### src/rtl/bcd_scan_display.sv
// rtl/bcd_scan_display.sv - serial double-dabble BCD converter driving a 3-digit multiplexed 7-seg display
//
// Converts an 8-bit binary value to three BCD digits (one bit per clock) and
// scans the latched result onto a common-anode, active-low 7-segment display.
//
// Ports:
//   clk       system clock
//   reset     asynchronous, active-low reset
//   value_in  8-bit binary value, captured on start while idle
//   start     single-cycle conversion request (ignored while busy)
//   blank_en  1 = blank leading zeros on hundreds/tens
//   busy      high while a conversion is shifting
//   bcd_out   latched result {hundreds, tens, ones}
//   seg_7     active-low segments {a,b,c,d,e,f,g}
//   an        active-low digit enables: [0] ones, [1] tens, [2] hundreds
`timescale 1ns/1ps
module bcd_scan_display #(
  parameter int SCAN_DIV = 16
) (
  input  logic        clk,
  input  logic        reset,
  input  logic [7:0]  value_in,
  input  logic        start,
  input  logic        blank_en,
  output logic        busy,
  output logic [11:0] bcd_out,
  output logic [6:0]  seg_7,
  output logic [2:0]  an
);

  typedef enum logic {IDLE, SHIFT} state_t;

  state_t      state, state_nxt;
  logic [7:0]  shift_q, shift_nxt;
  logic [11:0] work_q, work_nxt, work_adj;
  logic [2:0]  step_q, step_nxt;
  logic [11:0] bcd_nxt;

  // Add-3 correction applied before every shift keeps each nibble a valid
  // decimal digit after doubling.
  always_comb begin
    work_adj = work_q;
    for (int n = 0; n < 3; n++) begin
      if (work_q[n*4 +: 4] >= 4'd5)
        work_adj[n*4 +: 4] = work_q[n*4 +: 4] + 4'd3;
    end
  end

  always_comb begin
    state_nxt = state;
    shift_nxt = shift_q;
    work_nxt  = work_q;
    step_nxt  = step_q;
    bcd_nxt   = bcd_out;
    case (state)
      IDLE: begin
        if (start) begin
          shift_nxt = value_in;
          work_nxt  = 12'd0;
          step_nxt  = 3'd0;
          state_nxt = SHIFT;
        end
      end
      SHIFT: begin
        {work_nxt, shift_nxt} = {work_adj, shift_q} << 1;
        step_nxt = step_q + 3'd1;
        // Eighth shift: the shifted work value is the finished result.
        if (step_q == 3'd7) begin
          bcd_nxt   = work_nxt;
          state_nxt = IDLE;
        end
      end
      default: state_nxt = IDLE;
    endcase
  end

  always_ff @(posedge clk or negedge reset) begin
    if (!reset) begin
      state   <= IDLE;
      shift_q <= 8'd0;
      work_q  <= 12'd0;
      step_q  <= 3'd0;
      bcd_out <= 12'd0;
    end else begin
      state   <= state_nxt;
      shift_q <= shift_nxt;
      work_q  <= work_nxt;
      step_q  <= step_nxt;
      bcd_out <= bcd_nxt;
    end
  end

  assign busy = (state == SHIFT);

  // Display scan
  logic [SCAN_DIV-1:0] refresh_q;
  logic [1:0]          digit_idx;
  logic                scan_tick;
  logic [3:0]          nibble;
  logic                blank;
  logic [6:0]          seg_nxt;
  logic [2:0]          an_nxt;

  assign scan_tick = &refresh_q;

  always_ff @(posedge clk or negedge reset) begin
    if (!reset) begin
      refresh_q <= '0;
      digit_idx <= 2'd0;
    end else begin
      refresh_q <= refresh_q + {{(SCAN_DIV-1){1'b0}}, 1'b1};
      if (scan_tick)
        digit_idx <= (digit_idx == 2'd2) ? 2'd0 : digit_idx + 2'd1;
    end
  end

  always_comb begin
    nibble = bcd_out[3:0];
    an_nxt = 3'b110;
    blank  = 1'b0;
    case (digit_idx)
      2'd0: begin
        nibble = bcd_out[3:0];
        an_nxt = 3'b110;
      end
      2'd1: begin
        nibble = bcd_out[7:4];
        an_nxt = 3'b101;
        blank  = blank_en && (bcd_out[11:8] == 4'd0) && (bcd_out[7:4] == 4'd0);
      end
      default: begin
        nibble = bcd_out[11:8];
        an_nxt = 3'b011;
        blank  = blank_en && (bcd_out[11:8] == 4'd0);
      end
    endcase
  end

  always_comb begin
    seg_nxt = 7'b1111111;
    case (nibble)
      4'd0: seg_nxt = 7'b0000001;
      4'd1: seg_nxt = 7'b1001111;
      4'd2: seg_nxt = 7'b0010010;
      4'd3: seg_nxt = 7'b0000110;
      4'd4: seg_nxt = 7'b1001100;
      4'd5: seg_nxt = 7'b0100100;
      4'd6: seg_nxt = 7'b0100000;
      4'd7: seg_nxt = 7'b0001111;
      4'd8: seg_nxt = 7'b0000000;
      4'd9: seg_nxt = 7'b0001100;
      default: seg_nxt = 7'b1111111;
    endcase
    if (blank)
      seg_nxt = 7'b1111111;
  end

  // an and seg_7 register together so the digit enable and its segments
  // always switch on the same edge.
  always_ff @(posedge clk or negedge reset) begin
    if (!reset) begin
      an    <= 3'b110;
      seg_7 <= 7'b0000001;
    end else begin
      an    <= an_nxt;
      seg_7 <= seg_nxt;
    end
  end

endmodule

### config.mk
export PLATFORM = asap7
export DESIGN_NAME = bcd_scan_display
export DESIGN_NICKNAME = d
export VERILOG_FILES = /design/src/rtl/bcd_scan_display.sv
export SDC_FILE = /design/constraint.sdc
export NUM_CORES = 1
export LEC_CHECK = 0
export BUFFER_PORTS_ARGS = -buffer_cell BUFx2_ASAP7_75t_R
export CORE_MARGIN = 2.5
export CORE_UTILIZATION = 55
export CORNER = TC
export CTS_CLUSTER_SIZE = 8
export DETAILED_ROUTE_END_ITERATION = 6
export HOLD_SLACK_MARGIN = 6.0
export PLACE_DENSITY = 0.88
export SLEW_MARGIN = 0
export SYNTH_ARGS = -nofsm -noshare
export SYNTH_HDL_FRONTEND = slang
export SYNTH_SLANG_ARGS = --single-unit
### constraint.sdc
# times in ps, capacitances in fF
create_clock -name clk -period 350 [get_ports clk]
set_input_delay 70 -clock clk [delete_from_list [all_inputs] [get_ports clk]]
set_output_delay 70 -clock clk [all_outputs]
set_load 3 [all_outputs]
==> impl_summary.txt <==
----------------------------------------------------
[Status]
  Outcome ... finished, final reports clean

[Synthesis]
  Post-synthesis area per instance ... 0.154 µm²
  Cell area after synthesis ... 46.5 µm²
  Xor and xnor fraction of the mapped netlist area ... 6.20%
  Largest family of logic cells by synthesized area ... compound AO/OA/AOI/OAI gates
  Cells after Synth ... 303
  Compound-cell area share of the yosys netlist ... 19.1%
  Adder-cell share of the synthesized area ... 0%
  Post-synthesis simple-gate area fraction ... 17.0%
  Yosys warns ... 1
  Seq/Total Area, Yosys ... 52.1%
  Post-synth cell types ... 25
  Flop and latch count out of synthesis ... 64

[Worst setup path]
  Endpoint of the worst-slack reg-to-reg timing path ... refresh_q[15]$_DFF_PN0_
  Cells along the critical path ... OR5x1 -> OR5x1 -> OR3x1 -> OR2x2 -> XOR2x2
  Setup Crit Path Kind ... reg -> reg
  Worst reg2reg setup slack ... 16 ps
  Crit path capture type ... register
  CP max-delay cell ... DFFASRHQNx1_ASAP7_75t_R
  Arrival time at the worst endpoint ... 379 ps
  Maximum fanout count along the critical path ... 6
  Reg2reg path depth ... 5
  Startpoint class of the critical path ... register
  Worst Path Required ... 395 ps
  Source of the worst register-to-register timing path ... refresh_q[2]$_DFF_PN0_
  Crit-path most repeated cell ... OR5x1_ASAP7_75t_R
  Delay of the slowest cell on the worst path ... 73 ps

[Die]
  IO Count ... 35
  Effective utilization at floorplan ... 57.2%
  Floorplan core area ... 81.3 µm²
  Height of the chip ... 14.2 µm
  Row count ... 33
  Die width ... 14.2 µm
  Die area ... 202 µm²

[CTS]
  Clock tree from TritonCTS ... done
  Clock sink total ... 64
  Clock Path Buffers ... 2
  Number of buffers created by CTS ... 9
  Level count of the clock H-tree ... 3
  Insertion delay of the later-clocked pin in the worst-skew pair ... 63 ps
  Resized Gates After CTS ... 0
  CTS clock-pin slew for the worst setup and hold paths ... 32 ps
  Hold_buf cts ... 0
  Buffer cell driving the clock tree root ... BUFx2_ASAP7_75t_R
  Number of buffers inserted to repair setup after CTS ... 0

[Placement]
  Final weighted congestion in routability-driven placement ... 0.522
  Placed wire-length estimate after detailed placement ... 608 µm
  Number of port buffers ... 34

[Power and ir drop]
  Portion of total power attributed to combinational logic ... 47.4%
  Internal power consumption ... 0.595 mW
  Power Dens Cells ... 17700 nW/µm²
  Relative contribution of sequential cells to total power ... 37.2%
  NetSw ... 0.381 mW
  Maximum VDD drop ... 0.00475 V
  Clock share of power ... 15.3%
  Leakage power ... 36.0 nW
  Switch share ... 39.0%

[Route]
  Drt wl/cell ... 1.63 µm
  Initial DRC Count ... 77
  Remaining antenna violation count after routing ... 0
  Routed vias/inst ... 6.25
  First-pass iteration count of the detailed router ... 4
  Total Wirelength ... 781 µm
  Detailed-route via count ... 2986
  DRC violations left ... 0

[Timing]
  F_max ... 2.99 GHz
  Actual slew at the worst max-slew pin ... 158 ps
  Number of hold-slack violations in the final timing report ... 0
  Final setup violation count ... 0
  Fraction of the cycle the final worst path needs ... 95.5%
  Setup Skew ... 6.07 ps
  Final critical path time including I/O delays and setup ... 334 ps
  TNS Setup ... 0 ps
  Unrepaired setup endpoints after global routing ... no
  Final-report max-slew violation count ... 0
  Worst max-slew margin expressed relative to the limit ... 50.7%

[GRT]
  M4 routing resource usage after global routing ... 1.73%
  GR peak layer ... M2
  Maximum number of pins on one net before global-route repair ... 37
  M2 routing resource usage after global routing ... 11.0%
  Wire length of the first global-routing pass ... 1300 µm
  Vias in the first global route ... 2791
  Aggregate global routing overflow ... 0
  Global routing usage summed across all routing layers ... 4.91%
  Global routing usage on M3 ... 9.64%

[Layout]
  Fraction of the core area covered by cells at the end of the flow ... 67.9%
  NumNets Final ... 419
  Total inserted antenna cells ... 0
  Fill cell instance count of the final layout ... 410
  Area growth from synthesis to final layout ... 18.6%
  Area of combinational cells with multiple inputs ... 19.7 µm²
  Area occupied by registers ... 24.3 µm²
  Ratio of cells with drive above 1 in the final layout ... 29.9%

[Job]
  Max-cap violations ... 0

[Min path]
  Hold Crit Class ... in -> async

----------------------------------------------------
==> sequential cells by signal, summed over array words and instances, names as in the netlist <==
register,cells
refresh_q,16
bcd_out,12
work_q,12
shift_q,8
seg_7,7
an,3
step_q,3
digit_idx,2
busy,1
==> Yosys cell counts <==
cell                     instances  share of area, %
XNOR2x2_ASAP7_75t_R              7               2.4
OR5x1_ASAP7_75t_R                2              0.50
AND5x1_ASAP7_75t_R               2              0.50
DFFASRHQNx1_ASAP7_75t_R         64                52
INVx1_ASAP7_75t_R               37               3.5
XOR2x2_ASAP7_75t_R              11               3.8
NOR2x1_ASAP7_75t_R              11               2.1
OR4x1_ASAP7_75t_R                3              0.66
AO221x1_ASAP7_75t_R              1              0.31
OA21x2_ASAP7_75t_R              13               2.9
NAND2x1_ASAP7_75t_R             30               5.6
AOI21x1_ASAP7_75t_R             12               3.0
OR3x1_ASAP7_75t_R               13               2.4
OA211x2_ASAP7_75t_R             14               3.5
OAI22x1_ASAP7_75t_R              5               1.6
OAI21x1_ASAP7_75t_R             10               2.5
TIEHIx1_ASAP7_75t_R              1             0.094
NAND3x1_ASAP7_75t_R              1              0.34
OR2x2_ASAP7_75t_R                9               1.7
AO21x1_ASAP7_75t_R              26               4.9
AND2x2_ASAP7_75t_R              11               2.1
BUFx3_ASAP7_75t_R                1              0.19
AND3x1_ASAP7_75t_R               6               1.1
AO32x1_ASAP7_75t_R               2              0.50
BUFx2_ASAP7_75t_R               11               1.7
==> cell usage in the layout (no fill, tap or decap), drive strengths merged, types with 2 or more instances in the layout <==
cell and count:
OA21 13, AND3 6, OR4 3, AO32 2, OA211 14, TIEHI 64
XNOR2 7, BUF 57, OR3 13, INV 38, AND5 2, OR5 2
XOR2 11, OAI22 5, OAI21 10, NOR2 11, DFFASRHQN 64, AND2 11
NAND2 30, AOI21 12, OR2 9, AO21 26
==> cell families (layout without fill, tap and decap cells) <==
logic type             count (synthesis)  after routing
AO/OA/AOI/OAI                         83             83
XOR/XNOR                              18             18
buffers and inverters                 49             95
flip-flops                            64             64
other                                  1             64
AND/OR/NAND/NOR                       88             88
==> worst max path at each step <==
stage | endpoint | start | slack, ps | cells after the start
6_report | refresh_q[15]$_DFF_PN0_ | refresh_q[2]$_DFF_PN0_ | 16 | 5
5_1_grt | refresh_q[15]$_DFF_PN0_ | refresh_q[2]$_DFF_PN0_ | 9 | 5
4_1_cts | refresh_q[15]$_DFF_PN0_ | refresh_q[2]$_DFF_PN0_ | 17 | 5
3_5_place_dp | refresh_q[15]$_DFF_PN0_ | refresh_q[2]$_DFF_PN0_ | 25 | 5
3_3_place_gp | refresh_q[15]$_DFF_PN0_ | refresh_q[2]$_DFF_PN0_ | 31 | 5
2_1_floorplan | refresh_q[12]$_DFF_PN0_ | refresh_q[0]$_DFF_PN0_ | 35 | 6
==> power by group through the flow <==
stage | logic [mW] | registers [mW] | clock network, mW
finish | 0.463 | 0.363 | 0.149
floorplan | 0.395 | 0.355 | 0
CTS | 0.465 | 0.363 | 0.150
global route | 0.487 | 0.369 | 0.155
detailed placement | 0.464 | 0.370 | 0
global placement | 0.456 | 0.369 | 0
==> routing by layer <==
layer	vias to the layer above	routed length, µm
M1	1152	-
M5	0	20
M3	162	392
M7	-	0
M4	24	80
M6	0	0
M2	1648	288
==> stage by stage <==
step / setup slack (ps) / instances / area [µm²] / hold WS, ps / power (mW)
after floorplan: 35.0 / 366 / 49.3 / 43.3 / 0.750
after global placement: 30.8 / 462 / 53.6 / 54.9 / 0.825
after detailed placement: 25.4 / 462 / 53.6 / 56.5 / 0.834
after CTS: 17.1 / 478 / 55.2 / 31.4 / 0.978
after global routing: 8.81 / 478 / 55.2 / 29.8 / 1.01
final: 15.9 / 478 / 55.2 / 31.4 / 0.976
==> layout make-up <==
cell class                      instances  area share (%)
Clock inverter                          1           0.132
Tie cell                               64            5.07
Clock buffer                           15            2.83
Inverter                               37            2.93
Sequential cell                        64            44.0
Timing Repair Buffer                   42            5.86
Tap cell                               66            3.49
Multi-Input combinational cell        189            35.7
==> worst max-delay path: cells and delay by family, from the launching register on <==
kind	cells	cell delay, ps
XOR/XNOR	1	32
flip-flops	1	73
AND/OR/NAND/NOR	4	210
(Power assumes the default switching activity.)
